===== config.mk =====
export PLATFORM = ihp-sg13g2
export DESIGN_NAME = fetch_stage
export DESIGN_NICKNAME = d
export VERILOG_FILES = /design/src/rtl/riscv_pkg.sv /design/src/rtl/fetch_stage_if_id_reg.sv /design/src/rtl/fetch_stage.sv
export SDC_FILE = /design/constraint.sdc
export NUM_CORES = 1
export LEC_CHECK = 0
export ABC_AREA = 1
export BUFFER_PORTS_ARGS = -buffer_cell sg13g2_buf_2
export CORE_MARGIN = 25
export CORE_UTILIZATION = 33
export CTS_CLUSTER_SIZE = 7
export DETAILED_ROUTE_END_ITERATION = 12
export GPL_ROUTABILITY_DRIVEN = 0
export GPL_TIMING_DRIVEN = 0
export MAX_ROUTING_LAYER = Metal4
export PLACE_DENSITY_LB_ADDON = 0.15
export SLEW_MARGIN = 20
export SYNTH_ARGS = -nofsm -noshare
export SYNTH_HDL_FRONTEND = slang
export SYNTH_SLANG_ARGS = --single-unit

===== constraint.sdc =====
create_clock -name clk -period 5.5 [get_ports clk]
set_input_delay 0.55 -clock clk [delete_from_list [all_inputs] [get_ports clk]]
set_output_delay 0.55 -clock clk [all_outputs]
set_load 0.05 [all_outputs]

===== src/rtl/riscv_pkg.sv =====
// Shared RV32 pipeline constants and the fetch FSM state encoding.
package riscv_pkg;

    localparam int unsigned XLEN      = 32;
    localparam logic [31:0] RESET_PC  = 32'h0000_0000;
    localparam logic [31:0] NOP_INSTR = 32'h0000_0013;

    typedef enum logic [1:0] {
        FETCH = 2'd0,
        WAIT  = 2'd1,
        HOLD  = 2'd2
    } fetch_state_t;

endpackage


===== src/rtl/fetch_stage_if_id_reg.sv =====
// IF/ID pipeline register: flush bubbles, load captures, stall holds, otherwise bubbles.
module if_id_reg
    import riscv_pkg::*;
#(
    parameter int unsigned XLEN = riscv_pkg::XLEN
) (
    input  logic            clk,
    input  logic            rst_n,
    input  logic            i_flush,
    input  logic            i_stall,
    input  logic            i_load,
    input  logic [XLEN-1:0] i_pc,
    input  logic [31:0]     i_instr,
    output logic            o_valid,
    output logic [XLEN-1:0] o_pc,
    output logic [31:0]     o_instr
);

    always_ff @(posedge clk or negedge rst_n) begin
        if (!rst_n) begin
            o_valid <= 1'b0;
            o_pc    <= '0;
            o_instr <= NOP_INSTR;
        end else if (i_flush) begin
            o_valid <= 1'b0;
            o_instr <= NOP_INSTR;
        end else if (i_load) begin
            o_valid <= 1'b1;
            o_pc    <= i_pc;
            o_instr <= i_instr;
        end else if (!i_stall) begin
            // previous instruction advanced and nothing new arrived
            o_valid <= 1'b0;
            o_instr <= NOP_INSTR;
        end
    end

endmodule


===== src/rtl/fetch_stage.sv =====
// IF stage: PC, one-outstanding imem handshake, skid buffer and IF/ID register.
// Optional FETCH_PERF_EN adds saturating stall/flush cycle counters.
module fetch_stage
    import riscv_pkg::*;
#(
    parameter int unsigned     XLEN     = riscv_pkg::XLEN,
    parameter logic [XLEN-1:0] RESET_PC = XLEN'(riscv_pkg::RESET_PC)
) (
    input  logic            clk,
    input  logic            rst_n,
    input  logic            stall,
    input  logic            flush,
    input  logic [XLEN-1:0] branch_target,
    output logic            imem_req,
    output logic [XLEN-1:0] imem_addr,
    input  logic            imem_rvalid,
    input  logic [31:0]     imem_rdata,
    output logic            if_id_valid,
    output logic [XLEN-1:0] if_id_pc,
    output logic [31:0]     if_id_instr
`ifdef FETCH_PERF_EN
    ,
    output logic [31:0]     perf_stall_cycles,
    output logic [31:0]     perf_flush_count
`endif
);

    fetch_state_t    r_state, w_state_nxt;
    logic [XLEN-1:0] r_pc, w_pc_nxt;
    logic            r_squash, w_squash_nxt;
    logic [31:0]     r_buf, w_buf_nxt;
    logic            w_load;
    logic [31:0]     w_load_instr;
    logic [XLEN-1:0] w_target;
    logic [XLEN-1:0] w_pc_inc;
    logic            w_unused_tgt;

    assign w_target     = {branch_target[XLEN-1:2], 2'b00};
    assign w_pc_inc     = r_pc + XLEN'(4);
    assign w_unused_tgt = ^branch_target[1:0];

    // Request is held off during reset so the first pulse lands after release.
    assign imem_req  = rst_n && (r_state == FETCH) && !flush;
    assign imem_addr = r_pc;

    // Next-state, PC, squash and skid-buffer decode.
    always_comb begin
        w_state_nxt  = r_state;
        w_pc_nxt     = r_pc;
        w_squash_nxt = r_squash;
        w_buf_nxt    = r_buf;
        w_load       = 1'b0;
        w_load_instr = imem_rdata;
        case (r_state)
            FETCH: begin
                if (!flush) w_state_nxt = WAIT;
            end
            WAIT: begin
                if (imem_rvalid) begin
                    if (r_squash || flush) begin
                        w_squash_nxt = 1'b0;
                        w_state_nxt  = FETCH;
                    end else if (!stall) begin
                        w_load      = 1'b1;
                        w_pc_nxt    = w_pc_inc;
                        w_state_nxt = FETCH;
                    end else begin
                        w_buf_nxt   = imem_rdata;
                        w_state_nxt = HOLD;
                    end
                end else if (flush) begin
                    w_squash_nxt = 1'b1;
                end
            end
            HOLD: begin
                if (flush) begin
                    w_state_nxt = FETCH;
                end else if (!stall) begin
                    w_load       = 1'b1;
                    w_load_instr = r_buf;
                    w_pc_nxt     = w_pc_inc;
                    w_state_nxt  = FETCH;
                end
            end
            default: w_state_nxt = FETCH;
        endcase
        if (flush) w_pc_nxt = w_target;
    end

    always_ff @(posedge clk or negedge rst_n) begin
        if (!rst_n) begin
            r_state  <= FETCH;
            r_pc     <= RESET_PC;
            r_squash <= 1'b0;
            r_buf    <= NOP_INSTR;
        end else begin
            r_state  <= w_state_nxt;
            r_pc     <= w_pc_nxt;
            r_squash <= w_squash_nxt;
            r_buf    <= w_buf_nxt;
        end
    end

    if_id_reg #(.XLEN(XLEN)) u_if_id (
        .clk     (clk),
        .rst_n   (rst_n),
        .i_flush (flush),
        .i_stall (stall),
        .i_load  (w_load),
        .i_pc    (r_pc),
        .i_instr (w_load_instr),
        .o_valid (if_id_valid),
        .o_pc    (if_id_pc),
        .o_instr (if_id_instr)
    );

`ifdef FETCH_PERF_EN
    always_ff @(posedge clk or negedge rst_n) begin
        if (!rst_n) begin
            perf_stall_cycles <= '0;
            perf_flush_count  <= '0;
        end else begin
            if (stall && (perf_stall_cycles != '1)) perf_stall_cycles <= perf_stall_cycles + 32'd1;
            if (flush && (perf_flush_count != '1))  perf_flush_count  <= perf_flush_count + 32'd1;
        end
    end
`endif

    // A response is only legal while a request is outstanding.
    rvalid_only_in_wait: assert property (@(posedge clk) disable iff (!rst_n)
        imem_rvalid |-> (r_state == WAIT))
        else $error("imem_rvalid outside WAIT");

endmodule


Yosys cells after proc, flatten, opt, wreduce, memory -nomap -nowiden
Cells that the tools add are included.

Flip-flop bits (word level): 132. Bits in latches: 0. RAM bits: 0. Memory bits (read-only): 0. Bits of input ports: 69. Output and inout bits: 98. Logic and storage cells: 59. Memories: 0.

Add/sub/neg operators: 1. Multipliers: 0. Div/mod/pow operators: 0. Magnitude comparators: 0. Eq/ne operators: 9. Shift operators: 0. Multiplexer cells: 28. Bitwise gates (word level): 2. Reductions and logical operators: 12.

Operators with widths (number): $mux 32 (9); $pmux 32 s2 (1); $add 32x3->32 const B (1); $mux 2 (6); $reduce_and 3->1 (4); $mux 1 (10); $ne 3x3->1 const B (3); $pmux 2 s3 (1); $ne 2x2->1 const B (2); $ne 3x1->1 const B (1); $reduce_bool 3->1 (1); $eq 2x1->1 const B (1); $eq 2x2->1 const B (1); $logic_and 1x1->1 (2); $logic_not 2->1 (1); $ne 2x1->1 const B (1); $not 1->1 (2); $pmux 1 s2 (1); $reduce_and 2->1 (1); $reduce_bool 2->1 (1); $logic_not 1->1 (1); $logic_or 1x1->1 (1).

Logic depth before layout (Yosys ltp)
Gate-level depths: netlist of the first run.

Depth after elaboration: 6. Depth in mapped cells: 15. Depth with buffers taken out: 15.

Cells and area by module
Synthesis of the first run repeated with hierarchy kept, for this count alone.

Cells, all modules: 789. Area total of the unflattened synthesis: 12065.5 um2.

Modules (own cells, without submodules): fetch_stage (times used 1, cells each 506, area an instance 7159.3 um2, seq. area each 3184.3 um2); if_id_reg (times used 1, cells each 283, area an instance 4906.1 um2, seq. area each 3184.3 um2).

Worst setup path before layout of the first run
OpenSTA, ideal clock, no wires.

Kind: reg-to-reg. Start point: register r_pc[3] (netlist: imem_addr[3]). End point: register r_pc[31] (netlist: imem_addr[31]). Library setup time: 0.119 ns. Data arrival time: 2.163 ns. Data required time: 5.381 ns. Slack: 3.218 ns. Stages on the path, launching flop included: 16. Path buffers: 0. Period minus slack after synthesis: 2.282 ns. Cells stage by stage: dfrbpq_1 nand2_2 nor3_2 nand4_1 nor3_2 nand4_1 nor3_2 nand4_1 nor3_2 nand4_1 nor3_2 nand2_2 nand2_2 nand3_1 nand2_2 nand2_2.

Word-level cells in the longest chain between the ends: 6.

RTL lines: from (decl) (line fetch_stage.sv:29) `logic [XLEN-1:0] r_pc, w_pc_nxt;`; from (signal assigned) (line fetch_stage.sv:98) `r_pc <= w_pc_nxt;`; $add 32x3->32 * (line fetch_stage.sv:39) `assign w_pc_inc = r_pc + XLEN'(4);`; $mux 32 * (line fetch_stage.sv:63, fetch_stage.sv:78); $mux 32 (line fetch_stage.sv:60) `if (r_squash || flush) begin`; $mux 32 (line fetch_stage.sv:59) `if (imem_rvalid) begin`; $pmux 32 s2 * (line fetch_stage.sv:54) `case (r_state)`; $mux 32 * (line fetch_stage.sv:87) `if (flush) w_pc_nxt = w_target;`.

Every way passes the cells marked *; elsewhere a longest branch is shown, timed or not. The select of a mux whose other input is x is not followed. A chain may end at the register's enable or synchronous reset.

Worst setup path after layout of the first run
Start point: register r_pc[2] (netlist: imem_addr[2]). End point: register r_pc[31] (netlist: imem_addr[31]).

Same word-level chain as after synthesis.

==> out/metrics.csv, run 1 <==
stage;metric;value;unit
clock_network;clk_path_buf_depth;3;
grt;grt_pass1_wl;47200;um
logic_synthesis;synth-seq-area-share;0.548;
outcome;failed_checks;fanout limit;
logic_synthesis;synth_warnings;1;
detailed_routing;top_layer_used;Metal4;
cells_and_area;fin_nets;1102;
clock_network;clkLatencyLatePin;380;ps
setup_path;critPathTopFamily;simple AND/OR/NAND/NOR gates;
cells_and_area;multiInputGateArea;4290;um2
hold_path;holdCritStartpoint;u_if_id.o_instr[26]$_DFFE_PN0P_;
logic_synthesis;synth-seq-cells;128;
cells_and_area;final_common_cell;buf_2;
logic_synthesis;synthCells;752;
detailed_routing;via_per_inst;5.68;
detailed_routing;initialDrtViolationCount;229;
placement;io_buffers;159;
outcome;outcome;complete, but fails checks;
setup_path;startpoint;imem_addr[2]$_DFFE_PN0P_;
grt;grt_start_max_net_pins;17;
detailed_routing;ant_nets;0;
logic_synthesis;syn_avg_cell_area;15.2;um2
clock_network;cts_buffers;49;
die;die_y;236;um
clock_network;cts_tree;done;
timing;hold_ws;284;ps
detailed_routing;metal2_length;16800;um
setup_path;worstPathArrival;2980;ps
cells_and_area;layout_common_cells;buf_2, o21ai_1, dfrbpq_1;
die;start_util;0.340;
die;num_tap_cells;0;
setup_path;crit_chain;nand2_2 -> nor3_2 -> nand4_1 -> nor3_2 -> nand4_1 -> nor3_2 -> nand4_1 -> nor3_2 -> nand4_1 -> nor3_2 -> nand2_2 -> nand2_2 -> nand3_1 -> nand2_2 -> nand2_2;
die;coreArea;33600;um2
grt;antenna_found_initial;0;
timing;fin_crit;2720;ps
cells_and_area;fillers;2125;
power_and_ir_drop;ir_drop;0.00335;V
timing;period_share;0.495;
timing;grt_setup_unrepaired;no;
grt;overflow;0;
clock_network;cts_root_buffer;buf_8;
clock_network;cts_resized;0;
setup_path;crit_path_max_fanout;5;
setup_path;cp.required;5760;ps
setup_path;critPathKind;flop to flop;
clock_network;clk_pin_slew;20;ps
timing;setup_ws;2780;ps
detailed_routing;num_vias;5859;
detailed_routing;routed_wl;32200;um
timing;max_freq;367;MHz
timing;tns;0;ps
timing;hold_viol_final;0;
detailed_routing;wl_per_cell;31.3;um
die;core.rowCount;48;
clock_network;cts_hold_buf;0;
grt;grt_use_total;0.108;
placement;place_hpwl;25800;um
logic_synthesis;synth_cell_type_count;26;
detailed_routing;drc;0;
die;top_level_ports;167;
flow_run;max_cap_viol_count;0;
setup_path;crit_buf_inv;0;
timing;finalSetupViolations;0;
cells_and_area;register_area;6270;um2
power_and_ir_drop;power.density;249;nW/um2
cells_and_area;drive_gt1_frac;0.218;
hold_path;hold_path.class;flop to flop;
logic_synthesis;synthesis.area;11400;um2
timing;finalClockSkew;18.7;ps
setup_path;critPathSlowestCell;nand4_1;
clock_network;cts_setup_buffers;0;
power_and_ir_drop;cellLeakagePower;1250;nW
clock_network;numClockSinks;128;
cells_and_area;diodes;0;
detailed_routing;wl_metal3;15100;um
placement;dpl_worst_slack;2770;ps
die;die_w;236;um
timing;drv_fanout;1;
die;die_area;55800;um2
timing;drv_slew;0;
cells_and_area;area_delta_synth_final;30.3;%
detailed_routing;firstDrtPassIters;4;
timing;tightest_slew;308;ps
clock_network;htreeDepth;5;
timing;slew_headroom;0.877;
setup_path;cp-end-kind;flop;
setup_path;reg2reg_from;imem_addr[2]$_DFFE_PN0P_;
detailed_routing;metal4_length;360;um
grt;grt_pass1_vias;6396;
setup_path;slowest_delay;300;ps
setup_path;start_kind;flop;
## per-layer routing
metal,global-route usage,vias to the layer above
Metal4,0,0
Metal5,-,-
Metal3,0.131,56
Metal2,0.185,2678
Metal1,-,3125
## power breakdown
group	total [mW]	internal (mW)	switching (mW)
Sequential	1.71	1.62	0.0836
Combinational	0.777	0.224	0.553
Clock	1.22	0.861	0.357
## cell usage after synthesis, drive strengths merged
cell	count	area, um2
and2	1	9.07
a21o	9	114
a22oi	11	119
tielo	1	7.26
mux2	3	54.4
buf	52	403
xnor2	9	131
nand2	127	943
o21ai	138	1250
a21oi	84	762
nand4	4	43.5
nand2b	3	27.2
nor2b	29	263
nand3	9	81.6
inv	85	466
and3	1	12.7
dfrbpq	128	6270
nor3	9	118
nor2	49	359
## final cells by class
class                   count  share of cell area
flip-flops and latches    128               0.421
plain buffers              52              0.0270
tie cells                   4             0.00195
multi-input cells         486               0.288
clock buffers              49               0.101
inverters                  85              0.0313
repair buffers            227               0.130
## stage by stage
| stage | util | cell area (um2) | power (mW) | cells |
|---|---|---|---|---|
| after floorplan | - | 11500 | 2.22 | 755 |
| after global placement | 0.384 | 12900 | 2.49 | 914 |
| after detailed placement | 0.398 | 13400 | 2.51 | 982 |
| after CTS | 0.443 | 14900 | 3.73 | 1031 |
| after global routing | 0.443 | 14900 | 3.86 | 1031 |
| final | 0.443 | 14900 | 3.71 | 1031 |
## worst paths after layout
check                                                  endpoint  slack, ps  cells past startpoint
max in group asynchronous                 r_buf[15]$_DFFE_PN0P_       4150                      5
worst max-delay path                  imem_addr[31]$_DFFE_PN0P_       2780                     15
worst max register to register        imem_addr[31]$_DFFE_PN0P_       2780                     15
worst min-delay path            u_if_id.o_instr[26]$_DFFE_PN0P_        280                      2
worst min register to register  u_if_id.o_instr[26]$_DFFE_PN0P_        280                      2
min in group asynchronous        u_if_id.o_instr[4]$_DFFE_PN1P_        710                      3
## cells by family after synthesis
| family | share of synthesized area |
|---|---|
| flops | 0.548 |
| other cells | 0.000635 |
| buf+inv | 0.0760 |
| compound gates | 0.197 |
| simple gates | 0.162 |
| mux | 0.00476 |
| xor+xnor | 0.0114 |
## tightest hold or removal path, delay by kind of cell, from the launching register on
| family | cells | cell delay, ps |
|---|---|---|
| compound gates | 1 | 40 |
| simple gates | 1 | 40 |
| flops | 1 | 170 |
## flip-flops by register name, summed over array words and instances, names as in the netlist
register,flops
imem_addr,30
r_buf,32
r_squash,1
r_state,2
u_if_id.o_instr,32
u_if_id.o_pc,30
u_if_id.o_valid,1
Note: power is estimated with default switching activity, not from simulation.
==> run 2, diff against run 1 <==
==> constraint.sdc (replaced) <==
create_clock -name clk -period 2.5 [get_ports clk]
set_input_delay 0.25 -clock clk [delete_from_list [all_inputs] [get_ports clk]]
set_output_delay 0.25 -clock clk [all_outputs]
set_load 0.05 [all_outputs]
==> run 2 against run 1 <==
- the run still ends with fanout limit unresolved
- combinational power is 120% higher
- non-clock buffer count is 15 higher
- die area stayed put
- sequential power is 120% higher
- power is 120% higher
- global-route usage hardly changed
- first-iteration DRC count is 18% higher
- sequential cell count stayed put
- routed wire length is 0.91% higher
- fmax is 15% higher
- cell count is 1.5% higher
==> out/metrics.csv, run 2 (synthesis results as in run 1) <==
stage;metric;value;unit
outcome;outcome;complete, but fails checks;
outcome;failed_checks;fanout limit;
clock_network;clkLatencyLatePin;380;ps
clock_network;clk_pin_slew;30;ps
clock_network;htreeDepth;5;
detailed_routing;via_per_inst;5.67;
grt;grt_pass1_vias;6419;
setup_path;crit_chain;nand2_2 -> nor3_2 -> nand4_1 -> buf_4 -> nor3_2 -> nand4_1 -> buf_2 -> nor3_2 -> nand4_1 -> nor3_2 -> nand4_1 -> nor3_2 -> nand2_2 -> nand2_2 -> nand3_1 -> nand2_2 -> nand2_2;
detailed_routing;initialDrtViolationCount;271;
die;core.rowCount;48;
grt;grt_pass1_wl;47400;um
cells_and_area;final_area;15000;um2
placement;place_hpwl;25800;um
timing;period_share;0.950;
power_and_ir_drop;power.density;543;nW/um2
timing;max_freq;421;MHz
clock_network;clk_path_buf_depth;3;
setup_path;slowest_delay;260;ps
detailed_routing;num_vias;5936;
placement;dpl_cell_area;13400;um2
grt;grt_start_max_net_pins;17;
grt;use_metal2;0.186;
grt;grt_use_metal4;0;
cells_and_area;drive_gt1_frac;0.219;
setup_path;cp.required;2760;ps
timing;finalClockSkew;18.1;ps
grt;antenna_found_initial;0;
timing;fin_crit;2370;ps
cells_and_area;layout_common_cells;buf_2, o21ai_1, buf_1;
cells_and_area;diodes;0;
timing;drv_fanout;1;
cells_and_area;final_util;0.447;
cells_and_area;fin_nets;1117;
power_and_ir_drop;cellLeakagePower;1240;nW
detailed_routing;firstDrtPassIters;4;
timing;grt_setup_unrepaired;yes;
cells_and_area;top_regs;r_buf: 32 flops, u_if_id.o_instr: 32 flops;
setup_path;cp-end-kind;flop;
grt;gr-max-usage-layer;Metal2;
timing;slew_headroom;0.876;
detailed_routing;metal2_length;17000;um
cells_and_area;area_delta_synth_final;31.4;%
placement;io_buffers;159;
die;start_util;0.340;
die;die_w;236;um
grt;grt_use_metal3;0.131;
detailed_routing;drc;0;
timing;tightest_slew;311;ps
clock_network;numClockSinks;128;
die;num_tap_cells;0;
detailed_routing;metal4_length;383;um
timing;hold_viol_final;0;
clock_network;cts_tree;done;
setup_path;critPathKind;flop to flop;
timing;drv_slew;0;
detailed_routing;ant_nets;0;
flow_run;max_cap_viol_count;0;
die;coreArea;33600;um2
setup_path;start_kind;flop;
power_and_ir_drop;p_total;8.17;mW
die;top_level_ports;167;
grt;grt_use_total;0.108;
detailed_routing;wl_per_cell;31.1;um
cells_and_area;instances_no_fill;1046;
detailed_routing;routed_wl;32500;um
power_and_ir_drop;ir_drop;0.00737;V
placement;place_inst;982;
setup_path;crit_path_max_fanout;4;
detailed_routing;wl_metal3;15200;um
die;die_area;55800;um2
grt;overflow;0;
timing;finalSetupViolations;0;
timing;tns;0;ps
die;die_y;236;um
clock_network;cts_root_buffer;buf_8;
cells_and_area;final_common_cell;buf_2;
hold_path;hold_path.class;input pin to flop;
clock_network;cts_buffers;49;
setup_path;worstPathArrival;2630;ps
setup_path;critPathSlowestCell;nand4_1;
## run 2: cell types whose count changed in the layout (fill, tap and decap cells not counted)
cell	previous run	this run
buf_1	117	129
buf_2	160	161
buf_4	1	2
dfrbpq_1	128	126
dfrbpq_2	0	2
dlygate4sd3_1	0	1
## run 2: final cells by class
type / instances / area, um2
fill: 2125 / 18600
sequential: 128 / 6270
multi-input combinational: 486 / 4290
timing repair buffer: 242 / 2060
clock buffer: 49 / 1500
inverter: 85 / 466
buffer: 52 / 403
tie: 4 / 29.0
## run 2: critical path, delay by kind of cell, from the launching register on
kind	cells	cell delay [ps]
buffers and inverters	2	220
and+or+nand+nor	15	1840
DFF	1	190
## run 2: layer usage
layer / vias up / share of wire
Metal3: 67 / 0.47
Metal2: 2711 / 0.52
Metal4: 0 / 0.012
Metal1: 3158 / -
Metal5: - / 0
## run 2: repair_timing
item | CTS | global route
hold endpoints to repair | 0 | 1
resized for setup | 0 | 2
setup buffers | 4 | 10
pin swaps | 2 | 9
setup endpoints to repair | 6 | 6
hold buffers | 0 | 1
## run 2: path summary, 6_finish.rpt
kind,startpoint,endpoint,slack [ps],cells after the start
max reg2reg,imem_addr[2]$_DFFE_PN0P_,imem_addr[31]$_DFFE_PN0P_,130,17
max,imem_addr[2]$_DFFE_PN0P_,imem_addr[31]$_DFFE_PN0P_,130,17
max in group asynchronous,rst_n,r_buf[15]$_DFFE_PN0P_,1440,5
min in group asynchronous,rst_n,u_if_id.o_instr[4]$_DFFE_PN1P_,410,3
min,branch_target[11],imem_addr[11]$_DFFE_PN0P_,50,3
min reg2reg,u_if_id.o_instr[26]$_DFFE_PN0P_,u_if_id.o_instr[26]$_DFFE_PN0P_,280,2
## run 2: metrics by stage
stage | worst slack (ps) | hold WS [ps]
after global routing | -15.7 | 0.642
after floorplan | 218 | 268
final | 125 | 54.6
after detailed placement | -229 | 281
after CTS | 29.4 | 42.5
after global placement | -241 | 278
## run 2: where the power goes
group          internal (mW)  switching, mW
combinational          0.499           1.23
clock                   1.89          0.785
sequential              3.58          0.184
==> run 3, diff against run 2 <==
--- a/config.mk
+++ b/config.mk
@@ -13,7 +13,7 @@
 export DETAILED_ROUTE_END_ITERATION = 12
 export GPL_ROUTABILITY_DRIVEN = 0
 export GPL_TIMING_DRIVEN = 0
-export MAX_ROUTING_LAYER = Metal4
+export HOLD_SLACK_MARGIN = 0.02
 export PLACE_DENSITY_LB_ADDON = 0.15
 export SLEW_MARGIN = 20
 export SYNTH_ARGS = -nofsm -noshare
==> run 3 against run 2 <==
- the run still ends with fanout limit unresolved
- clock-buffer cell count unchanged
- clock power about the same
- routed wire length about the same
- sequential power about the same
- critical path type unchanged
- design area increased by 0.30%
- first-iteration DRC count increased by 4.4%
- non-clock buffer count increased by 3
==> out/metrics.csv, run 3 (synthesis results as in run 1) <==
stage;metric;value;unit
grt;overflow;0;
detailed_routing;routed_wl;32500;um
clock_network;cts_tree;done;
setup_path;crit_chain;nand2_2 -> nor3_2 -> nand4_1 -> buf_4 -> nor3_2 -> nand4_1 -> buf_2 -> nor3_2 -> nand4_1 -> nor3_2 -> nand4_1 -> nor3_2 -> nand2_2 -> nand2_2 -> nand3_1 -> nand2_2 -> nand2_2;
detailed_routing;firstDrtPassIters;4;
setup_path;crit_path_max_fanout;4;
setup_path;slowest_delay;270;ps
setup_path;crit_buf_inv;2;
cells_and_area;final_common_cell;buf_2;
timing;finalClockSkew;19.8;ps
die;die_w;236;um
timing;fin_crit;2350;ps
outcome;outcome;complete, but fails checks;
setup_path;cp.required;2760;ps
cells_and_area;fin_nets;1120;
setup_path;cp-end-kind;flop;
timing;drv_slew;0;
hold_path;hold_path.class;input pin to flop;
clock_network;cts_root_buffer;buf_8;
cells_and_area;final_area;15100;um2
setup_path;r2r-end;imem_addr[31]$_DFFE_PN0P_;
grt;antenna_found_initial;0;
detailed_routing;via_per_inst;5.66;
clock_network;htreeDepth;5;
power_and_ir_drop;ir_drop;0.00737;V
placement;place_hpwl;25800;um
cells_and_area;instances_no_fill;1049;
hold_path;hold_depth;3;
grt;grt_use_total;0.0781;
detailed_routing;ant_nets;0;
setup_path;critPathSlowestCell;nand4_1;
flow_run;max_cap_viol_count;0;
timing;period_share;0.940;
power_and_ir_drop;power.density;542;nW/um2
die;die_y;236;um
setup_path;worstPathArrival;2610;ps
die;core.rowCount;48;
cells_and_area;register_area;6270;um2
die;start_util;0.340;
timing;max_freq;426;MHz
setup_path;critPathTopFamily;simple AND/OR/NAND/NOR gates;
setup_path;reg2reg_from;imem_addr[2]$_DFFE_PN0P_;
timing;hold_ws;65.1;ps
hold_path;hold_end;imem_addr[2]$_DFFE_PN0P_;
clock_network;clkLatencyLatePin;380;ps
die;coreArea;33600;um2
timing;hold_viol_final;0;
power_and_ir_drop;cellLeakagePower;1240;nW
timing;finalSetupViolations;0;
placement;place_inst;982;
timing;slew_headroom;0.867;
cells_and_area;fillers;2129;
clock_network;numClockSinks;128;
cells_and_area;diodes;0;
clock_network;clk_pin_slew;30;ps
placement;io_buffers;159;
timing;tightest_slew;333;ps
clock_network;clk_path_buf_depth;3;
setup_path;rrSetupSlack;150;ps
die;num_tap_cells;0;
grt;grt_start_max_net_pins;17;
timing;grt_setup_unrepaired;yes;
placement;dpl_cell_area;13400;um2
cells_and_area;top_regs;r_buf: 32 flops, u_if_id.o_instr: 32 flops;
cells_and_area;multiInputGateArea;4290;um2
hold_path;holdCritStartpoint;branch_target[2];
setup_path;critPathKind;flop to flop;
cells_and_area;area_delta_synth_final;31.8;%
grt;grt_pass1_wl;47500;um
detailed_routing;wl_per_cell;31.0;um
outcome;failed_checks;fanout limit;
die;top_level_ports;167;
power_and_ir_drop;p_total;8.17;mW
setup_path;reg2reg_depth;17;
cells_and_area;drive_gt1_frac;0.219;
clock_network;cts_buffers;49;
timing;drv_fanout;1;
detailed_routing;initialDrtViolationCount;283;
die;die_area;55800;um2
setup_path;start_kind;flop;
detailed_routing;num_vias;5936;
cells_and_area;layout_common_cells;buf_2, o21ai_1, buf_1;
detailed_routing;drc;0;
grt;grt_pass1_vias;6379;
==> run 3: cell count changes in the layout (fill, tap and decap cells not counted), sizes merged <==
cell / change
buf: +1
dlygate4sd3: +2
==> run 3: report_power, final <==
| group | total, mW | internal (mW) | switching [mW] |
|---|---|---|---|
| registers | 3.76 | 3.58 | 0.186 |
| clock network | 2.68 | 1.89 | 0.788 |
| logic | 1.73 | 0.503 | 1.23 |
==> run 3: final cells by class <==
cell class	instances	area share
repair buffers	245	0.139
flip-flops and latches	128	0.416
clock buffers	49	0.0998
plain buffers	52	0.0267
tie cells	4	0.00193
inverters	85	0.0313
multi-input cells	486	0.285
==> run 3: worst max-delay path by stage <==
stage | startpoint | to | slack, ps | cells past startpoint
floorplan | imem_addr[3]$_DFFE_PN0P_ | imem_addr[31]$_DFFE_PN0P_ | 220 | 15
global route | imem_addr[2]$_DFFE_PN0P_ | imem_addr[31]$_DFFE_PN0P_ | -10 | 17
detailed placement | imem_addr[2]$_DFFE_PN0P_ | imem_addr[31]$_DFFE_PN0P_ | -230 | 15
finish | imem_addr[2]$_DFFE_PN0P_ | imem_addr[31]$_DFFE_PN0P_ | 150 | 17
CTS | imem_addr[2]$_DFFE_PN0P_ | imem_addr[31]$_DFFE_PN0P_ | 30 | 17
global placement | imem_addr[3]$_DFFE_PN0P_ | imem_addr[31]$_DFFE_PN0P_ | -240 | 15
==> run 3: repair_timing <==
item | CTS | global route
hold buffers | 0 | 3
hold endpoints to repair | 0 | 3
gates resized for setup | 0 | 4
endpoints found under the setup margin | 6 | 6
pin swaps | 2 | 9
setup buffers | 4 | 11
==> run 3: metal layers <==
| metal | track usage | wire length [um] |
|---|---|---|
| Metal5 | 0 | 28 |
| Metal4 | 0 | 345 |
| Metal3 | 0.132 | 15300 |
| Metal2 | 0.186 | 16900 |
==> run 3: through the flow <==
step           setup WS, ps  utilization  TNS (ps)
6_report                151        0.448         0
5_1_grt               -9.60        0.448     -9.60
4_1_cts                29.4        0.444         0
3_5_place_dp           -229        0.398      -818
3_3_place_gp           -241        0.384      -946
2_1_floorplan           218            -         0
==> run 3: worst min-delay path, cell delays in order <==
cell	delay (ps)
buf_2	60
nand2_1	40
a22oi_1	50
